This run uses the ASAP7 PDK with modified .lib files. The gates' delay, capacitance and power values were changed, so the results differ from those of the original ASAP7. The other PDK files (.lef, .gds, wire RC) are unchanged.

<file path="config.mk">
export PLATFORM = asap7
export DESIGN_NAME = operand_loader
export DESIGN_NICKNAME = d
export VERILOG_FILES = /design/src/rtl/alu_pkg.sv /design/src/rtl/btn_debounce.sv /design/src/rtl/operand_loader.sv
export SDC_FILE = /design/constraint.sdc
export NUM_CORES = 1
export LEC_CHECK = 0
export ABC_AREA = 1
export BUFFER_PORTS_ARGS = -buffer_cell BUFx3_ASAP7_75t_R
export CAP_MARGIN = 5
export CORE_MARGIN = 1
export CORE_UTILIZATION = 43
export CORNER = WC
export DETAILED_ROUTE_END_ITERATION = 7
export GPL_ROUTABILITY_DRIVEN = 0
export GPL_TIMING_DRIVEN = 1
export PLACE_DENSITY = 0.66
export SYNTH_ARGS = -nofsm -noshare
export SYNTH_HDL_FRONTEND = slang
export SYNTH_SLANG_ARGS = --single-unit
export TNS_END_PERCENT = 50
export WC_NLDM_LIB_FILES = /design/modified/asap7sc7p5t_AO_RVT_SS_nldm_211120.lib /design/modified/asap7sc7p5t_INVBUF_RVT_SS_nldm_220122.lib /design/modified/asap7sc7p5t_OA_RVT_SS_nldm_211120.lib /design/modified/asap7sc7p5t_SIMPLE_RVT_SS_nldm_211120.lib /design/modified/asap7sc7p5t_SEQ_RVT_SS_nldm_220123.lib
</file>
<file path="constraint.sdc">
# times in ps, capacitances in fF
create_clock -name Clk -period 490 [get_ports Clk]
set_input_delay 73.5 -clock Clk [delete_from_list [all_inputs] [get_ports Clk]]
set_output_delay 73.5 -clock Clk [all_outputs]
set_load 0.5 [all_outputs]
</file>
<file path="src/rtl/alu_pkg.sv">
// Shared definitions for the operand loader: FSM state encoding, Phase LED codes
// and the default opcode width.
package alu_pkg;

    localparam int OPW_DEFAULT = 3;

    typedef enum logic [2:0] {
        S_A    = 3'd0,
        S_B    = 3'd1,
        S_OP   = 3'd2,
        S_GO   = 3'd3,
        S_DONE = 3'd4
    } stateT;

    localparam logic [1:0] PH_A    = 2'b00;
    localparam logic [1:0] PH_B    = 2'b01;
    localparam logic [1:0] PH_OP   = 2'b10;
    localparam logic [1:0] PH_EXEC = 2'b11;

    // S_GO and S_DONE share the same LED code
    function automatic logic [1:0] phaseOf(stateT s);
        logic [1:0] ph;
        ph = PH_EXEC;
        case (s)
            S_A:     ph = PH_A;
            S_B:     ph = PH_B;
            S_OP:    ph = PH_OP;
            default: ph = PH_EXEC;
        endcase
        return ph;
    endfunction

endpackage

</file>
<file path="src/rtl/btn_debounce.sv">
// Two-flop synchroniser for the raw pushbutton, optionally followed by a stability
// debouncer when OPERAND_LOADER_DEBOUNCE_EN is defined.
module btn_debounce #(
    parameter int DB_CYCLES = 4
) (
    input  logic Clk,
    input  logic Rst,
    input  logic In,
    output logic Level
);

    logic [1:0] syncQ;

    always_ff @(posedge Clk or negedge Rst) begin
        if (!Rst) syncQ <= '0;
        else      syncQ <= {syncQ[0], In};
    end

`ifdef OPERAND_LOADER_DEBOUNCE_EN
    localparam int CW = $clog2(DB_CYCLES + 1);
    localparam logic [CW-1:0] LAST = CW'(DB_CYCLES - 1);

    logic [CW-1:0] cnt;

    // Level flips on the DB_CYCLES-th consecutive cycle of disagreement
    always_ff @(posedge Clk or negedge Rst) begin
        if (!Rst) begin
            cnt   <= '0;
            Level <= 1'b0;
        end else if (syncQ[1] == Level) begin
            cnt <= '0;
        end else if (cnt == LAST) begin
            cnt   <= '0;
            Level <= ~Level;
        end else begin
            cnt <= cnt + 1'b1;
        end
    end
`else
    // DB_CYCLES is always >= 1, so this is a plain pass-through of the synchroniser
    assign Level = syncQ[1] & (DB_CYCLES >= 1);
`endif

endmodule

</file>
<file path="src/rtl/operand_loader.sv">
// Loads operands A, B and opcode Op from the switches on successive button presses,
// then strobes Go for one cycle. Debounce enabled by OPERAND_LOADER_DEBOUNCE_EN.
module operand_loader
    import alu_pkg::*;
#(
    parameter int WIDTH     = 4,
    parameter int OPW       = OPW_DEFAULT,
    parameter int DB_CYCLES = 4
) (
    input  logic             Clk,
    input  logic             Rst,
    input  logic             Btn,
    input  logic [WIDTH-1:0] Sw,
    output logic [WIDTH-1:0] A,
    output logic [WIDTH-1:0] B,
    output logic [OPW-1:0]   Op,
    output logic             Go,
    output logic [1:0]       Phase
);

    logic  db;
    logic  dbPrev;
    logic  press;
    stateT state;
    stateT stateNext;

    btn_debounce #(
        .DB_CYCLES(DB_CYCLES)
    ) uDebounce (
        .Clk  (Clk),
        .Rst  (Rst),
        .In   (Btn),
        .Level(db)
    );

    always_ff @(posedge Clk or negedge Rst) begin
        if (!Rst) dbPrev <= 1'b0;
        else      dbPrev <= db;
    end

    assign press = db & ~dbPrev;

    always_ff @(posedge Clk or negedge Rst) begin
        if (!Rst) state <= S_A;
        else      state <= stateNext;
    end

    always_comb begin
        stateNext = state;
        case (state)
            S_A:     if (press) stateNext = S_B;
            S_B:     if (press) stateNext = S_OP;
            S_OP:    if (press) stateNext = S_GO;
            S_GO:    stateNext = S_DONE;
            S_DONE:  if (press) stateNext = S_B;
            default: stateNext = S_A;
        endcase
    end

    always_comb begin
        Go    = (state == S_GO);
        Phase = phaseOf(state);
    end

    // Sw is sampled only on the edge that ends a press cycle
    always_ff @(posedge Clk or negedge Rst) begin
        if (!Rst) begin
            A  <= '0;
            B  <= '0;
            Op <= '0;
        end else if (press) begin
            case (state)
                S_A, S_DONE: A  <= Sw;
                S_B:         B  <= Sw;
                S_OP:        Op <= Sw[OPW-1:0];
                default:     ;
            endcase
        end
    end

endmodule

</file>
<file path="asap7_excerpts/config.mk">
# Some lines of asap7/config.mk
# A value set with ?= is a default, which the design's own settings replace.
export DONT_USE_CELLS          = *x1p*_ASAP7* *xp*_ASAP7*
export DONT_USE_CELLS          += SDF* ICG*
export PLACE_DENSITY ?= 0.60
export MIN_ROUTING_LAYER       ?= M2
export MIN_CLK_ROUTING_LAYER   ?= M4
export MAX_ROUTING_LAYER       ?= M7
</file>
<file path="asap7_excerpts/tech.lef">
# Some lines of asap7/lef/asap7_tech_1x_201209.lef
LAYER M1
  TYPE ROUTING ;
  DIRECTION VERTICAL ;
  PITCH 0.036 ;
  WIDTH 0.018 ;
END M1
LAYER M2
  TYPE ROUTING ;
  DIRECTION HORIZONTAL ;
  WIDTH 0.018 ;
  PITCH 0.045 0.036 ;
END M2
LAYER M3
  TYPE ROUTING ;
  DIRECTION VERTICAL ;
  PITCH 0.036 ;
  WIDTH 0.018 ;
END M3
LAYER M4
  TYPE ROUTING ;
  DIRECTION HORIZONTAL ;
  PITCH 0.048 ;
  WIDTH 0.024 ;
END M4
LAYER M5
  TYPE ROUTING ;
  DIRECTION VERTICAL ;
  PITCH 0.048 ;
  WIDTH 0.024 ;
END M5
LAYER M6
  TYPE ROUTING ;
  DIRECTION HORIZONTAL ;
  PITCH 0.064 ;
  WIDTH 0.032 ;
END M6
LAYER M7
  TYPE ROUTING ;
  DIRECTION VERTICAL ;
  PITCH 0.064 ;
  WIDTH 0.032 ;
  TYPE ROUTING ;
  DIRECTION VERTICAL ;
END M7
# Some lines of asap7/lef/asap7sc7p5t_28_R_1x_220121a.lef
SITE asap7sc7p5t
  CLASS CORE ;
  SIZE 0.054 BY 0.270 ;
END asap7sc7p5t
</file>
<file path="asap7_excerpts/setRC.tcl">
# Some lines of asap7/setRC.tcl
# Resistance in kohm and capacitance in fF, per um of wire. Final timing uses extracted values instead.
set_layer_rc -layer M2 -resistance 4.62311E-02 -capacitance 1.84542E-01
set_layer_rc -layer M3 -resistance 3.63251E-02 -capacitance 1.53955E-01
set_layer_rc -layer M4 -resistance 2.03083E-02 -capacitance 1.89434E-01
set_layer_rc -layer M5 -resistance 1.93005E-02 -capacitance 1.71593E-01
set_layer_rc -layer M6 -resistance 1.18619E-02 -capacitance 1.76146E-01
set_layer_rc -layer M7 -resistance 1.25311E-02 -capacitance 1.47030E-01
set_wire_rc -signal -resistance 3.23151E-02 -capacitance 1.73323E-01
set_wire_rc -clock -resistance 5.13971E-02 -capacitance 1.44549E-01
</file>
<file path="asap7_excerpts/modified/cells.lib">
/* Modified .lib (not the original ASAP7 values) */
/* Excerpt of the modified library that the flow read. Cells: for some kinds of gate, the type with
   the most total area after synthesis of run 1. It also covers part of the worst setup path after
   synthesis of run 1. Delay tables are given for some arcs of that path, cut to the rows and
   columns near its slews and loads. The other tables are samples, cut to their first index points.
   Units and nominal conditions, the same in each file, are given once. Other cells, attributes and
   tables are omitted. */
/* /design/modified/asap7sc7p5t_AO_RVT_SS_nldm_211120.lib (modified) */
library (asap7sc7p5t_AO_RVT_SS_nldm_211120) {
  delay_model : table_lookup;
  capacitive_load_unit (1,ff);
  leakage_power_unit : "1pW";
  time_unit : "1ps";
  voltage_unit : "1V";
  input_threshold_pct_fall : 50;
  input_threshold_pct_rise : 50;
  nom_voltage : 0.63;
  output_threshold_pct_fall : 50;
  output_threshold_pct_rise : 50;
  slew_lower_threshold_pct_fall : 10;
  slew_lower_threshold_pct_rise : 10;
  slew_upper_threshold_pct_fall : 90;
  slew_upper_threshold_pct_rise : 90;
  lu_table_template (delay_template_7x7_x1) {
    variable_1 : input_net_transition;
    variable_2 : total_output_net_capacitance;
  }
  cell (AO21x1_ASAP7_75t_R) {
    area : 0.08748;
    leakage_power () {
      value : 2856.07;
    }
    pin (Y) {
      direction : output;
      function : "(A1 * A2) + (B)";
      max_capacitance : 46.08;
      timing () {
        related_pin : "A1";
        timing_sense : positive_unate;
        timing_type : combinational;
        cell_rise (delay_template_7x7_x1) {
          index_1 ("5, 10, 20");
          index_2 ("0.72, 1.44, 2.88");
          values ( \
            "34.0973, 41.3529, 54.7207", \
            "35.8421, 43.1021, 56.4679", \
            "39.2169, 46.4295, 59.7997" \
          );
        }
      }
    }
    pin (A1) {
      direction : input;
      capacitance : 0.565957;
    }
    pin (A2) {
      direction : input;
      capacitance : 0.581077;
    }
    pin (B) {
      direction : input;
      capacitance : 0.582055;
    }
  }
}
/* /design/modified/asap7sc7p5t_INVBUF_RVT_SS_nldm_220122.lib (modified) */
library (asap7sc7p5t_INVBUF_RVT_SS_nldm_211120) {
  lu_table_template (delay_template_7x7_x1) {
    variable_1 : input_net_transition;
    variable_2 : total_output_net_capacitance;
  }
  power_lut_template (power_template_7x7_x1) {
    variable_1 : input_transition_time;
    variable_2 : total_output_net_capacitance;
  }
  cell (BUFx12f_ASAP7_75t_R) {
    area : 0.26244;
    leakage_power () {
      value : 25799.1;
    }
    pin (Y) {
      direction : output;
      function : "A";
      max_capacitance : 368.64;
      timing () {
        related_pin : "A";
        timing_sense : positive_unate;
        timing_type : combinational;
        cell_rise (delay_template_7x7_x1) {
          index_1 ("5, 10, 20");
          index_2 ("5.76, 11.52");
          values ( \
            "19.8722, 23.6129", \
            "21.6799, 25.4216", \
            "25.1355, 28.8529" \
          );
        }
      }
    }
    pin (A) {
      direction : input;
      capacitance : 1.95821;
    }
  }
  cell (INVx1_ASAP7_75t_R) {
    area : 0.04374;
    leakage_power () {
      value : 1612.32;
    }
    pin (Y) {
      direction : output;
      function : "!A";
      max_capacitance : 46.08;
      timing () {
        related_pin : "A";
        timing_sense : negative_unate;
        timing_type : combinational;
        cell_rise (delay_template_7x7_x1) {
          index_1 ("5, 10, 20");
          index_2 ("0.72, 1.44");
          values ( \
            "11.5258, 16.963", \
            "13.5784, 19.0531", \
            "17.6436, 23.2334" \
          );
        }
      }
      internal_power () {
        related_pin : "A";
        rise_power (power_template_7x7_x1) {
          index_1 ("5, 10");
          index_2 ("0.72, 1.44, 2.88");
          values ( \
            "0.129436, 0.131434, 0.132854", \
            "0.125736, 0.128584, 0.130258" \
          );
        }
      }
    }
    pin (A) {
      direction : input;
      capacitance : 0.578766;
    }
  }
}
/* /design/modified/asap7sc7p5t_OA_RVT_SS_nldm_211120.lib (modified) */
library (asap7sc7p5t_OA_RVT_SS_nldm_211120) {
  lu_table_template (delay_template_7x7_x1) {
    variable_1 : input_net_transition;
    variable_2 : total_output_net_capacitance;
  }
  power_lut_template (power_template_7x7_x1) {
    variable_1 : input_transition_time;
    variable_2 : total_output_net_capacitance;
  }
  cell (OAI21x1_ASAP7_75t_R) {
    area : 0.11664;
    leakage_power () {
      value : 3283.84;
    }
    pin (Y) {
      direction : output;
      function : "(!A1 * !A2) + (!B)";
      max_capacitance : 46.08;
      timing () {
        related_pin : "A2";
        timing_sense : negative_unate;
        timing_type : combinational;
        cell_fall (delay_template_7x7_x1) {
          index_1 ("20, 40, 80");
          index_2 ("0.72, 1.44, 2.88");
          values ( \
            "17.0094, 20.805, 27.9666", \
            "21.5295, 25.9112, 33.9575", \
            "28.0832, 33.7898, 43.4973" \
          );
        }
      }
      internal_power () {
        related_pin : "B";
        when : "(!A1 * A2)";
        rise_power (power_template_7x7_x1) {
          index_1 ("5, 10, 20");
          index_2 ("0.72, 1.44, 2.88");
          values ( \
            "0.21606, 0.218763, 0.221135", \
            "0.212219, 0.214917, 0.218742", \
            "0.20704, 0.210674, 0.213223" \
          );
        }
      }
    }
    pin (A1) {
      direction : input;
      capacitance : 0.904851;
    }
    pin (A2) {
      direction : input;
      capacitance : 0.769443;
    }
    pin (B) {
      direction : input;
      capacitance : 1.02745;
    }
  }
}
/* /design/modified/asap7sc7p5t_SIMPLE_RVT_SS_nldm_211120.lib (modified) */
library (asap7sc7p5t_SIMPLE_RVT_SS_nldm_211120) {
  lu_table_template (delay_template_7x7_x1) {
    variable_1 : input_net_transition;
    variable_2 : total_output_net_capacitance;
  }
  cell (AND2x4_ASAP7_75t_R) {
    area : 0.1458;
    leakage_power () {
      value : 6007.5;
    }
    pin (Y) {
      direction : output;
      function : "(A * B)";
      max_capacitance : 184.32;
      timing () {
        related_pin : "A";
        timing_sense : positive_unate;
        timing_type : combinational;
        cell_fall (delay_template_7x7_x1) {
          index_1 ("80, 160");
          index_2 ("2.88, 5.76");
          values ( \
            "74.1072, 80.9372", \
            "96.1932, 103.725" \
          );
        }
      }
    }
    pin (A) {
      direction : input;
      capacitance : 1.00998;
    }
    pin (B) {
      direction : input;
      capacitance : 0.969765;
    }
  }
  cell (NAND2x1_ASAP7_75t_R) {
    area : 0.08748;
    pin (Y) {
      direction : output;
      function : "(!A) + (!B)";
      max_capacitance : 46.08;
      timing () {
        related_pin : "B";
        timing_sense : negative_unate;
        timing_type : combinational;
        cell_rise (delay_template_7x7_x1) {
          index_1 ("20, 40, 80");
          index_2 ("1.44, 2.88, 5.76");
          values ( \
            "29.462, 42.0643, 66.7359", \
            "38.7918, 51.7737, 76.3334", \
            "51.8921, 69.4657, 96.0753" \
          );
        }
      }
    }
    pin (A) {
      direction : input;
      capacitance : 1.09138;
    }
    pin (B) {
      direction : input;
      capacitance : 1.09084;
    }
  }
  cell (NAND2x2_ASAP7_75t_R) {
    area : 0.1458;
    leakage_power () {
      value : 2876.1;
    }
    pin (Y) {
      direction : output;
      function : "(!A) + (!B)";
      max_capacitance : 92.16;
    }
    pin (A) {
      direction : input;
      capacitance : 2.11364;
    }
    pin (B) {
      direction : input;
      capacitance : 2.25492;
    }
  }
  cell (OR3x1_ASAP7_75t_R) {
    area : 0.08748;
    leakage_power () {
      value : 1766.56;
    }
    pin (Y) {
      direction : output;
      function : "(A) + (B) + (C)";
      max_capacitance : 46.08;
      timing () {
        related_pin : "A";
        timing_sense : positive_unate;
        timing_type : combinational;
        cell_rise (delay_template_7x7_x1) {
          index_1 ("5, 10");
          index_2 ("0.72, 1.44");
          values ( \
            "25.4111, 31.8486", \
            "27.7147, 34.1839" \
          );
        }
      }
    }
    pin (A) {
      direction : input;
      capacitance : 0.549179;
    }
    pin (B) {
      direction : input;
      capacitance : 0.510903;
    }
    pin (C) {
      direction : input;
      capacitance : 0.511424;
    }
  }
  cell (TIEHIx1_ASAP7_75t_R) {
    area : 0.04374;
    leakage_power () {
      value : 1.62507;
    }
    pin (H) {
      direction : output;
      function : "1";
    }
  }
}
/* /design/modified/asap7sc7p5t_SEQ_RVT_SS_nldm_220123.lib (modified) */
library (asap7sc7p5t_SEQ_RVT_SS_nldm_220123) {
  lu_table_template (delay_template_7x7) {
    variable_1 : input_net_transition;
    variable_2 : total_output_net_capacitance;
  }
  power_lut_template (passive_power_template_7x1) {
    variable_1 : input_transition_time;
  }
  cell (DFFASRHQNx1_ASAP7_75t_R) {
    area : 0.37908;
    leakage_power () {
      value : 11092.2;
    }
    pin (QN) {
      direction : output;
      function : "IQN";
      max_capacitance : 46.08;
      timing () {
        related_pin : "CLK";
        timing_sense : non_unate;
        timing_type : rising_edge;
        cell_fall (delay_template_7x7) {
          index_1 ("5, 10");
          index_2 ("1.44, 2.88, 5.76");
          values ( \
            "94.1833, 109.089, 130.666", \
            "96.1292, 111.038, 132.6" \
          );
        }
      }
    }
    pin (CLK) {
      direction : input;
      capacitance : 0.542477;
      internal_power () {
        when : "(!D * !RESETN * !SETN * !QN)";
        rise_power (passive_power_template_7x1) {
          index_1 ("5, 10");
          values ( \
            "0.199532, 0.198054" \
          );
        }
      }
    }
    pin (D) {
      direction : input;
      capacitance : 0.659764;
    }
    pin (RESETN) {
      direction : input;
      capacitance : 0.880031;
    }
    pin (SETN) {
      direction : input;
      capacitance : 1.28301;
    }
    ff (IQN,IQNN) {
      clear : "!SETN";
      clocked_on : "CLK";
      next_state : "!D";
      preset : "!RESETN";
    }
  }
}
</file>
(results with the modified .lib)
-- Yosys cells after proc, flatten, opt, wreduce, memory -nomap -nowiden
Index checks and enable logic that the tools add are counted.
- shifts and indexed selects: 0
- add/subtract/negate cells: 0
- equality and inequality tests: 7
- multiplexer cells: 5
- divide/modulo/power cells: 0
- reductions and logical operators: 6
- bitwise gates (word level): 2
- order comparisons: 0
- multipliers: 0
- operator list (operator ; count):
    3-bit one-hot mux with 4 select lines ; 1
    3-bit 2-to-1 mux ; 3
    3-bit by 2-bit == test with 1-bit output (second input constant) ; 2
    2-bit one-hot mux with 3 select lines ; 1
    2-bit AND reduction ; 3
    2-bit != test (second input constant) ; 2
    3-bit by 1-bit == test with 1-bit output (second input constant) ; 1
    3-bit == test (second input constant) ; 1
    3-bit logical NOT ; 1
    3-bit AND reduction ; 1
    2-bit by 1-bit != test with 1-bit output (second input constant) ; 1
    2-bit OR reduction ; 1
    1-bit bitwise AND ; 1
    1-bit NOT ; 1
- memories: 0
- output and inout port bits: 14
- latch bits: 0
- logic and storage cells: 26
- bits in writable memories: 0
- bits in registers: 17
- bits of input ports: 7
- memory bits (read-only): 0

-- Logic depth before layout (Yosys ltp)
Gate-level depths: netlist of run 1.
- depth after elaboration: 4
- depth in mapped cells: 6
- gate-level depth less buffers: 5

-- Hierarchy
From an unflattened synthesis of run 1, not the netlist that was laid out.
- cell total of the unflattened synthesis: 86
- area, all modules: 13.545 sq um
- by module, submodules not included (module ; sequential area each (sq um) ; cells each ; instances ; area each (sq um)):
    operand_loader ; 5.686 ; 81 ; 1 ; 12.597
    btn_debounce ; 0.758 ; 5 ; 1 ; 0.948

-- Worst setup path after synthesis of run 1
Ideal clock, no wire load.
- kind: flip-flop to flip-flop
- start: register state[1]
- end: register B[0]
- data arrival time: 298.2 ps
- buffers on the path: 0
- required time: 448.6 ps
- stages on the path, launching flop included: 5
- clock period less this slack: 339.6 ps
- setup slack: 150.4 ps
- library setup time: 41.4 ps
- cells stage by stage: DFFASRHQNx1 > AND2x4 > NAND2x1 > OAI21x1 > OAI21x1
- word-level cells in the longest chain between the ends: 2
- ends and longest elaborated chain (element ; RTL line ; RTL):
    from (decl) ; operand_loader.sv:24 ; stateT state;
    from (signal assigned) ; operand_loader.sv:45 ; else state <= stateNext;
    3-bit by 1-bit == test with 1-bit output ; operand_loader.sv:72 ; case (state)
    2-bit AND reduction (no line) ; n/a ;
    to (signal assigned) ; operand_loader.sv:74 ; S_B: B <= Sw;
    to (decl) ; operand_loader.sv:15 ; output logic [WIDTH-1:0] B,
Every way passes these cells.
A chain may end at the register's enable or synchronous reset.

-- Final worst setup path of run 1
- start: register state[2]
- end: output Go
- word-level cells in the longest chain between the ends: 1
- ends and longest elaborated chain (element ; RTL line ; RTL):
    3-bit by 2-bit == test with 1-bit output ; operand_loader.sv:61 ; Go = (state == S_GO);
    to (decl) ; operand_loader.sv:17 ; output logic Go,
Every way passes these cells.

-- Cells and area after synthesis of run 1, for the excerpt's cell types
- cells by type (cell ; count ; total area (sq um)):
    DFFASRHQNx1 ; 17 ; 6.444
    OAI21x1 ; 26 ; 3.033
    INVx1 ; 22 ; 0.962
    NAND2x2 ; 3 ; 0.437
    NAND2x1 ; 4 ; 0.350
    AND2x4 ; 2 ; 0.292
    BUFx12f ; 1 ; 0.262
    AO21x1 ; 1 ; 0.087
    OR3x1 ; 1 ; 0.087
    TIEHIx1 ; 1 ; 0.044
    other types (6) ; 7 ; 0.889
    all cells ; 85 ; 12.889

-- Worst setup path after synthesis of run 1, arc by arc
Ideal clock, no wire load.
- kind: flip-flop to flip-flop
- clock arrival at the launching flip-flop: 0.0 ps
- arc by arc (cell ; pins ; transitions ; input slew (ps) ; fanout ; load capacitance (fF) ; arc delay (ps) ; output arrival (ps)):
    DFFASRHQNx1 ; CLK->QN ; rise->fall ; 0.0 ; 5 ; 5.10 ; 123.8 ; 123.8
    AND2x4 ; A->Y ; fall->fall ; 84.9 ; 3 ; 4.15 ; 78.5 ; 202.3
    NAND2x1 ; B->Y ; fall->rise ; 29.1 ; 4 ; 3.08 ; 48.2 ; 250.4
    OAI21x1 ; A2->Y ; rise->fall ; 78.3 ; 1 ; 1.03 ; 30.2 ; 280.6
    OAI21x1 ; B->Y ; fall->rise ; 32.4 ; 1 ; 0.66 ; 17.6 ; 298.2
- data arrival time: 298.2 ps
- required time: 448.6 ps
- setup slack: 150.4 ps

(results with the modified .lib)
==> run_results.csv, run 1 <==
group,metric,value,unit
status,outcome,"finished, final reports clean",
power,post-layout-total-power,149.8,uW
layout,n_fill_cell,162,
power,share_clk_of_total_power,0.110,
power,share_seq_of_total_power,0.374,
global_routing,vias_in_the_first_global_route,812,
floorplanning,floorplan.core_area,27.70,um2
timing,skew,5.691,ps
clocking,cts_resized,0,
synthesis,synth-seq-area-share,0.5000,
min_path,timing.hold.worst.class,"in -> async",
floorplanning,initial_utilization,0.4653,
timing,fmax,2314,MHz
worst_setup_path,timing.reg2reg.worst_path_depth,4,
worst_setup_path,crit_required,417,ps
power,powerDensity,9084,mW/mm2
synthesis,ys.warnings.count,1,
routing,via_count,822,
clocking,cts_tree,"done",
timing,worst-slew-pin-transition,136.6,ps
timing,hold_viol_final,0,
power,combPwrFrac,0.517,
routing,firstDrtPassIters,2,
power,ir_worst_vdd,4597,uV
power,p_leak,0.3073,uW
timing,final-max-slew-violation-count,0,
routing,post_drt_wl_per_cell,1.233,um
floorplanning,die_footprint,55.86,um2
timing,finalSetupViolCount,0,
timing,post-route-period-util,0.8819,
routing,drt-vias-per-instance,5.043,
worst_setup_path,worst_path_largest_cell_delay,144,ps
clocking,clk_root_buffer_cell,"BUFx2",
routing,number_of_antenna_violating_nets_in_the_routed_design,0,
global_routing,maximum_number_of_pins_on_one_net_before_global_route_repair,18,
floorplanning,die_width,7.474,um
synthesis,average_footprint_of_a_synthesized_cell,0.1516,um2
power,switching_fraction_of_total_power,0.4216,
layout,antenna-diode-count,0,
power,total_switching_power,63.16,uW
routing,drt_first_iter_violations,17,
global_routing,grt_pass1_wl,339,um
worst_setup_path,critical_path.reg2reg.startpoint,"state[0]$_DFFE_PN0P_",
global_routing,overflow,0,
layout,finish.utilization,0.5953,
worst_setup_path,cp.arrival,359,ps
clocking,cts.htree.levels,1,
worst_setup_path,reg2reg_to,"B[1]$_DFFE_PN0P_",
floorplanning,dieHeight,7.474,um
worst_setup_path,cp.buffers_inverters,3,
timing,min_period,432.2,ps
worst_setup_path,critical_path_class,"reg -> out",
worst_setup_path,critical_path.endpoint_type,"output port",
layout,final_design_area_no_fill,16.49,um2
worst_setup_path,path_cells,"INVx1, OR3x1, INVx1, BUFx3",
timing,relSlewSlack,0.5732,
worst_setup_path,worst-path-max-fanout,5,
floorplanning,core.rowCount,19,
placement,port_buffer_count,20,
synthesis,synth_cell_types,16,
worst_setup_path,critical-path-slowest-cell,"DFFASRHQNx1",
worst_setup_path,path_delay_family,"flip-flops",
layout,syn_to_final_growth,27.94,%
clocking,clock_path_buffers,2,
timing,post-route-worst-setup-slack,57.85,ps
layout,layout_cell_share_with_drive_strength_beyond_1,0.2880,
layout,final_nets,133,
clocking,clk_latency,63,ps
synthesis,post_synth_instance_area,12.89,um2
timing,grt_setup_unrepaired,"no",
placement,dp_slack,99.36,ps
worst_setup_path,worst_path_most_repeated_cell,"INVx1",
routing,drt-total-wl,201,um
clocking,clock_tree_sinks,17,
global_routing,global_route.usage.total,0.04749,
synthesis,cell_count_after_synthesis,85,
power,internal-power,86.33,uW
placement,detailed_place_hpwl,168.2,um
placement,placed_area,16.04,um2
floorplanning,boundaryPins,21,
worst_setup_path,start_kind,"flop",
flow_run,cap_viol_max_count,0,
worst_setup_path,internal_reg_to_reg_setup_slack,97,ps
timing,totalNegativeSetupSlack,0,ps
routing,drt_drc_violations_left,0,
clocking,cts_made_buffers,3,
synthesis,synth_seq_cells,17,
clocking,clk_pin_slew,47,ps
[synth_stat cells]
master,n,area share
BUFx6f,1,0.011
OR3x1,1,0.0068
NAND2x1,4,0.027
OAI21x1,26,0.24
BUFx3,1,0.0068
INVx2,2,0.0090
BUFx12f,1,0.020
NAND2x2,3,0.034
DFFASRHQNx1,17,0.50
INVx4,1,0.0068
AND2x4,2,0.023
NAND3x2,1,0.023
AO21x1,1,0.0068
INVx1,22,0.075
NAND3x1,1,0.012
TIEHIx1,1,0.0034
[flip-flops by register name, summed over array words and instances, names as in the netlist]
register	cells
A	4
B	4
Op	3
state	3
uDebounce.syncQ	2
dbPrev	1
[cells in the final DEF (no fill, tap or decap), drive strengths merged]
cell type / Yosys / layout
BUF: 3 / 27
OAI21: 26 / 26
INV: 25 / 25
DFFASRHQN: 17 / 17
TIEHI: 1 / 17
NAND2: 7 / 7
AND2: 2 / 2
NAND3: 2 / 2
OR3: 1 / 1
AO21: 1 / 1
[final cells by class]
type	instances	area [um2]	share of cell area
tie	17	0.7436	0.04509
timing repair buffer	23	1.983	0.1202
clock buffer	4	0.3062	0.01857
sequential	17	6.444	0.3908
tap	38	1.108	0.06720
inverter	25	1.166	0.07073
multi-input combinational	39	4.739	0.2874
[logic make-up after synthesis]
logic type	count (synthesis)	share of synthesized area
AO/OA/AOI/OAI	27	0.2421
other	1	0.003394
AND/OR/NAND/NOR	12	0.1256
flip-flops	17	0.5000
buffers and inverters	28	0.1290
[metal layers]
layer	wire, um	vias to the layer above	global-route usage
M1	-	317	-
M2	70	443	0.09091
M3	97	46	0.09171
M4	17	16	0.01957
M5	14	0	0.03252
M6	0	0	0
M7	0	-	0
[worst max-delay path by stage]
| stage | cells after the start | slack (ps) | end | startpoint |
|---|---|---|---|---|
| floorplan | 4 | 150 | B[0]$_DFFE_PN0P_ | state[1]$_DFFE_PN0P_ |
| global placement | 4 | 107 | B[2]$_DFFE_PN0P_ | state[0]$_DFFE_PN0P_ |
| detailed placement | 4 | 99 | B[1]$_DFFE_PN0P_ | state[0]$_DFFE_PN0P_ |
| CTS | 4 | 55 | Go | state[2]$_DFFE_PN0P_ |
| global route | 3 | 45 | Go | state[0]$_DFFE_PN0P_ |
| finish | 4 | 58 | Go | state[2]$_DFFE_PN0P_ |
[power groups by stage]
| stage | Combinational (uW) | Sequential, uW | Clock [uW] |
|---|---|---|---|
| after floorplan | 63.7 | 53.2 | 0 |
| after global placement | 77.5 | 56.8 | 0 |
| after detailed placement | 78.3 | 57.1 | 0 |
| after CTS | 78.6 | 56.1 | 17.0 |
| after global routing | 82.3 | 56.9 | 18.0 |
| final | 77.4 | 56.0 | 16.4 |
[metrics by stage]
step	hold slack [ps]	instances
finish	21.31	163
CTS	0.3613	162
global route	18.58	163
global placement	76.71	157
detailed placement	76.72	157
floorplan	43.84	101
[repair_timing]
action                                 in CTS  in global routing
setup buffers                               0                  0
setup endpoints to repair                   0                  0
hold buffers                                1                  1
endpoints found under the hold margin       1                  4
Power figures use the tool's default switching activity.
==> run 2, diff against run 1 <==
==> constraint.sdc (replaced) <==
# times in ps, capacitances in fF
create_clock -name Clk -period 419 [get_ports Clk]
set_input_delay 62.85 -clock Clk [delete_from_list [all_inputs] [get_ports Clk]]
set_output_delay 62.85 -clock Clk [all_outputs]
set_load 0.5 [all_outputs]
(results with the modified .lib)
==> run_results.csv, run 2 (same netlist as run 1, synthesis figures left out) <==
group,metric,value,unit
worst_setup_path,crit_required,356,ps
routing,amount_of_wire_on_m3_after_detailed_routing,108,um
global_routing,global_route.usage.total,0.04984,
floorplanning,die_footprint,55.86,um2
min_path,timing.hold.worst.class,"in -> async",
worst_setup_path,critical-path-slowest-cell,"DFFASRHQNx1",
worst_setup_path,worst-path-max-fanout,4,
worst_setup_path,critical_path_class,"reg -> out",
floorplanning,core.rowCount,19,
worst_setup_path,critical_path.endpoint_type,"output port",
routing,post_drt_wl_per_cell,1.244,um
placement,detailed_place_hpwl,166,um
clocking,cts_made_buffers,3,
worst_setup_path,worst_path_largest_cell_delay,135,ps
clocking,clock_tree_sinks,17,
timing,hold_viol_final,0,
floorplanning,die_width,7.474,um
clocking,clk_pin_slew,51,ps
power,ir_worst_vdd,5277,uV
layout,layout.cells.most_common,"BUFx3",
global_routing,busiest_layer,"M2",
global_routing,globalRoutem4Util,0.01739,
timing,min_period,397.0,ps
timing,post-route-period-util,0.9475,
layout,reg_top3,"A x4, B x4",
layout,n_fill_cell,149,
routing,number_of_antenna_violating_nets_in_the_routed_design,0,
worst_setup_path,reg2reg_to,"A[0]$_DFFE_PN0P_",
global_routing,global_route.usage.m3,0.1016,
timing,worst-slew-pin-transition,133.3,ps
layout,syn_to_final_growth,31.33,%
floorplanning,initial_utilization,0.4653,
global_routing,grt_pass1_wl,363,um
power,powerDensity,10730,mW/mm2
layout,layout_cell_share_with_drive_strength_beyond_1,0.3154,
clocking,clk_root_buffer_cell,"BUFx2",
routing,drt-vias-per-instance,5.083,
clocking,cts_tree,"done",
placement,dp_slack,57.20,ps
timing,relSlewSlack,0.5836,
timing,skew,5.101,ps
timing,totalNegativeSetupSlack,0,ps
layout,layout_common_cells,"BUFx3, OAI21x1, INVx1, DFFASRHQNx1, TIEHIx1",
clocking,cts.htree.levels,1,
clocking,clock_path_buffers,2,
global_routing,grt.m2_usage,0.1023,
worst_setup_path,start_kind,"flop",
routing,m2_length,73,um
worst_setup_path,cp.arrival,334,ps
worst_setup_path,internal_reg_to_reg_setup_slack,67,ps
clocking,clk_latency,64,ps
floorplanning,dieHeight,7.474,um
floorplanning,floorplan.core_area,27.70,um2
layout,final_nets,138,
flow_run,cap_viol_max_count,0,
worst_setup_path,critical_path.reg2reg.startpoint,"state[0]$_DFFE_PN0P_",
worst_setup_path,path_cells,"OR3x1, INVx1, BUFx3",
timing,grt_setup_unrepaired,"no",
routing,wl_m4,16,um
routing,drt_first_iter_violations,14,
timing,finalSetupViolCount,0,
placement,port_buffer_count,20,
status,outcome,"finished, final reports clean",
timing,fmax,2519,MHz
layout,antenna-diode-count,0,
routing,firstDrtPassIters,2,
timing,post-route-worst-setup-slack,22.00,ps
clocking,cts_resized,0,
timing,final-max-slew-violation-count,0,
global_routing,maximum_number_of_pins_on_one_net_before_global_route_repair,18,
power,post-layout-total-power,181.7,uW
routing,drt_drc_violations_left,0,
routing,drt-total-wl,209,um
layout,finish.utilization,0.6111,
routing,via_count,854,
global_routing,vias_in_the_first_global_route,841,
floorplanning,boundaryPins,21,
power,p_leak,0.3260,uW
global_routing,overflow,0,
worst_setup_path,timing.reg2reg.worst_path_depth,5,
-- run 2: cell types whose count changed in the layout (fill, tap and decap cells not counted), sizes merged --
cell,change
BUF,+5
-- run 2: area by class of cell --
class | count | area (um2) | area share
repair buffers | 28 | 2.420 | 0.1430
flip-flops and latches | 17 | 6.444 | 0.3807
well taps | 38 | 1.108 | 0.06546
inverters | 25 | 1.166 | 0.06891
multi-input cells | 39 | 4.739 | 0.2799
tie cells | 17 | 0.7436 | 0.04393
clock buffers | 4 | 0.3062 | 0.01809
-- run 2: power by group --
part	internal, uW	switching, uW
sequential	54.4	6.32
combinational	44.1	56.5
clock	6.74	13.3
-- run 2: worst max-delay path by stage --
stage	startpoint	endpoint	slack, ps	depth (start not counted)
floorplan	state[1]$_DFFE_PN0P_	B[0]$_DFFE_PN0P_	79	4
CTS	state[1]$_DFFE_PN0P_	Go	9	3
global route	state[0]$_DFFE_PN0P_	Go	13	3
detailed placement	state[2]$_DFFE_PN0P_	B[2]$_DFFE_PN0P_	57	4
global placement	state[1]$_DFFE_PN0P_	B[2]$_DFFE_PN0P_	61	4
finish	state[0]$_DFFE_PN0P_	Go	22	3
-- run 2: timing repair --
action / in CTS / in global routing
endpoints found under the setup margin: 1 / 1
hold buffers: 2 / 0
endpoints found under the hold margin: 18 / 0
setup buffers: 1 / 2
-- run 2: metal layers --
| layer | vias up | part of all wire |
|---|---|---|
| M7 | - | 0 |
| M6 | 0 | 0 |
| M5 | 0 | 0.048 |
| M4 | 16 | 0.077 |
| M3 | 47 | 0.52 |
| M2 | 464 | 0.35 |
| M1 | 327 | - |
-- run 2: through the flow --
step                      hold slack, ps  std cells  instance area [um2]
final                              9.992        168                16.93
after global routing               8.214        168                16.93
after CTS                          10.73        166                16.75
after detailed placement           66.16        159                16.21
after global placement             66.42        159                16.21
after floorplan                    33.19        101                13.59
-- run 2: worst max-delay path: cells and delay by family, from the launching register on --
family / cells / cell delay [ps]
and+or+nand+nor: 1 / 87
DFF: 1 / 135
buffers and inverters: 2 / 48
==> run 3, diff against run 2 <==
--- a/config.mk
+++ b/config.mk
@@ -11,10 +11,12 @@
 export CORE_MARGIN = 1
 export CORE_UTILIZATION = 43
 export CORNER = WC
+export CTS_BUF_LIST = BUFx16f_ASAP7_75t_R
 export DETAILED_ROUTE_END_ITERATION = 7
 export GPL_ROUTABILITY_DRIVEN = 0
 export GPL_TIMING_DRIVEN = 1
 export PLACE_DENSITY = 0.66
+export SKIP_CTS_REPAIR_TIMING = 1
 export SYNTH_ARGS = -nofsm -noshare
 export SYNTH_HDL_FRONTEND = slang
 export SYNTH_SLANG_ARGS = --single-unit
(results with the modified .lib)
==> run_results.csv, run 3 (same netlist as run 1, synthesis figures left out) <==
group,metric,value,unit
worst_setup_path,start_kind,"flop",
global_routing,grt_pass1_wl,359,um
routing,post_drt_wl_per_cell,1.215,um
timing,relSlewSlack,0.5893,
global_routing,busiest_layer,"M2",
worst_setup_path,critical_path.reg2reg.startpoint,"state[2]$_DFFE_PN0P_",
worst_setup_path,worst-path-max-fanout,5,
routing,number_of_antenna_violating_nets_in_the_routed_design,0,
worst_setup_path,reg2reg_to,"B[2]$_DFFE_PN0P_",
global_routing,global_route.usage.m3,0.09665,
timing,final-max-slew-violation-count,0,
routing,wl_m4,15,um
min_path,min_path_cells,1,
min_path,min_to,"uDebounce.syncQ[0]$_DFF_PN0_",
routing,m2_length,70,um
timing,min_period,394.7,ps
worst_setup_path,cp.buffers_inverters,3,
floorplanning,core.rowCount,19,
timing,fmax,2533,MHz
worst_setup_path,path_delay_family,"flip-flops",
clocking,cts_tree,"done",
layout,reg_top3,"A x4, B x4",
floorplanning,boundaryPins,21,
global_routing,global_route.usage.total,0.04959,
timing,skew,1.991,ps
layout,final_nets,133,
clocking,cts.htree.levels,1,
worst_setup_path,worst_path_largest_cell_delay,132,ps
layout,antenna-diode-count,0,
placement,detailed_place_hpwl,166,um
floorplanning,dieHeight,7.474,um
clocking,cts_made_buffers,3,
worst_setup_path,critical-path-slowest-cell,"DFFASRHQNx1",
layout,layout_common_cells,"OAI21x1, INVx1, BUFx3, DFFASRHQNx1, TIEHIx1",
routing,drt_first_iter_violations,6,
placement,port_buffer_count,20,
floorplanning,die_width,7.474,um
clocking,clk_latency,47,ps
clocking,clk_root_buffer_cell,"BUFx16f",
routing,drt-total-wl,198,um
worst_setup_path,internal_reg_to_reg_setup_slack,59,ps
worst_setup_path,critical_path_class,"reg -> out",
routing,drt_drc_violations_left,0,
flow_run,cap_viol_max_count,0,
power,powerDensity,11960,mW/mm2
worst_setup_path,critical_path.endpoint_type,"output port",
floorplanning,floorplan.core_area,27.70,um2
status,outcome,"finished, final reports clean",
routing,amount_of_wire_on_m3_after_detailed_routing,100,um
global_routing,overflow,0,
global_routing,grt.m2_usage,0.1030,
routing,drt-vias-per-instance,5.074,
worst_setup_path,crit_required,356,ps
timing,finalSetupViolCount,0,
timing,grt_setup_unrepaired,"no",
clocking,clock_path_buffers,2,
worst_setup_path,worst_path_most_repeated_cell,"INVx1",
timing,post-route-period-util,0.9421,
floorplanning,initial_utilization,0.4653,
min_path,timing.hold.worst.class,"in -> reg",
clocking,clock_tree_sinks,17,
timing,totalNegativeSetupSlack,0,ps
layout,layout_cell_share_with_drive_strength_beyond_1,0.2800,
worst_setup_path,path_cells,"INVx1, OR3x1, INVx1, BUFx3",
power,p_leak,0.3491,uW
global_routing,maximum_number_of_pins_on_one_net_before_global_route_repair,18,
worst_setup_path,cp.arrival,332,ps
power,post-layout-total-power,206.0,uW
global_routing,globalRoutem4Util,0.01957,
layout,layout.cells.most_common,"OAI21x1",
worst_setup_path,timing.reg2reg.worst_path_depth,4,
timing,hold_viol_final,0,
layout,syn_to_final_growth,33.59,%
global_routing,vias_in_the_first_global_route,818,
timing,worst-slew-pin-transition,131.4,ps
min_path,min-delay-start,"Btn",
power,ir_worst_vdd,6649,uV
clocking,clk_pin_slew,14,ps
routing,firstDrtPassIters,2,
floorplanning,die_footprint,55.86,um2
routing,via_count,827,
-- run 3: changes by cell type in the layout (fill, tap and decap cells not counted), sizes merged --
| cell | change |
|---|---|
| BUF | -6 |
| INV | +1 |
-- run 3: worst max-delay path by stage --
| stage | startpoint | depth (start not counted) | endpoint | slack [ps] |
|---|---|---|---|---|
| CTS | state[2]$_DFFE_PN0P_ | 4 | Go | 24 |
| finish | state[2]$_DFFE_PN0P_ | 4 | Go | 24 |
| global placement | state[1]$_DFFE_PN0P_ | 4 | B[2]$_DFFE_PN0P_ | 61 |
| detailed placement | state[2]$_DFFE_PN0P_ | 4 | B[2]$_DFFE_PN0P_ | 57 |
| floorplan | state[1]$_DFFE_PN0P_ | 4 | B[0]$_DFFE_PN0P_ | 79 |
| global route | state[2]$_DFFE_PN0P_ | 4 | Go | 10 |
-- run 3: cell type report --
type / count / area (um2)
Clock buffer: 3 / 0.9623
Clock inverter: 1 / 0.04374
Fill cell: 149 / 10.48
Inverter: 25 / 1.166
Multi-Input combinational cell: 39 / 4.739
Sequential cell: 17 / 6.444
Tap cell: 38 / 1.108
Tie cell: 17 / 0.7436
Timing Repair Buffer: 23 / 2.012
-- run 3: metal layers --
layer	up-vias	part of all wire
M1	317	-
M2	449	0.35
M3	45	0.51
M4	16	0.076
M5	0	0.056
M6	0	0
M7	-	0
-- run 3: power breakdown --
group / total [uW] / switching, uW / internal, uW
clock network: 47.2 / 15.7 / 31.4
registers: 64.6 / 9.41 / 55.1
logic: 94.1 / 52.4 / 41.6
-- run 3: through the flow --
stage               hold slack, ps  instance area (um2)  worst slack, ps  std cells  utilization
floorplan                    33.19                13.59            79.39        101            -
global placement             66.42                16.21            60.77        159       0.5853
detailed placement           66.16                16.21            57.20        159       0.5853
CTS                          14.81                17.22            23.63        163       0.6216
global route                 13.14                17.22            10.41        163       0.6216
finish                       14.54                17.22            24.27        163       0.6216
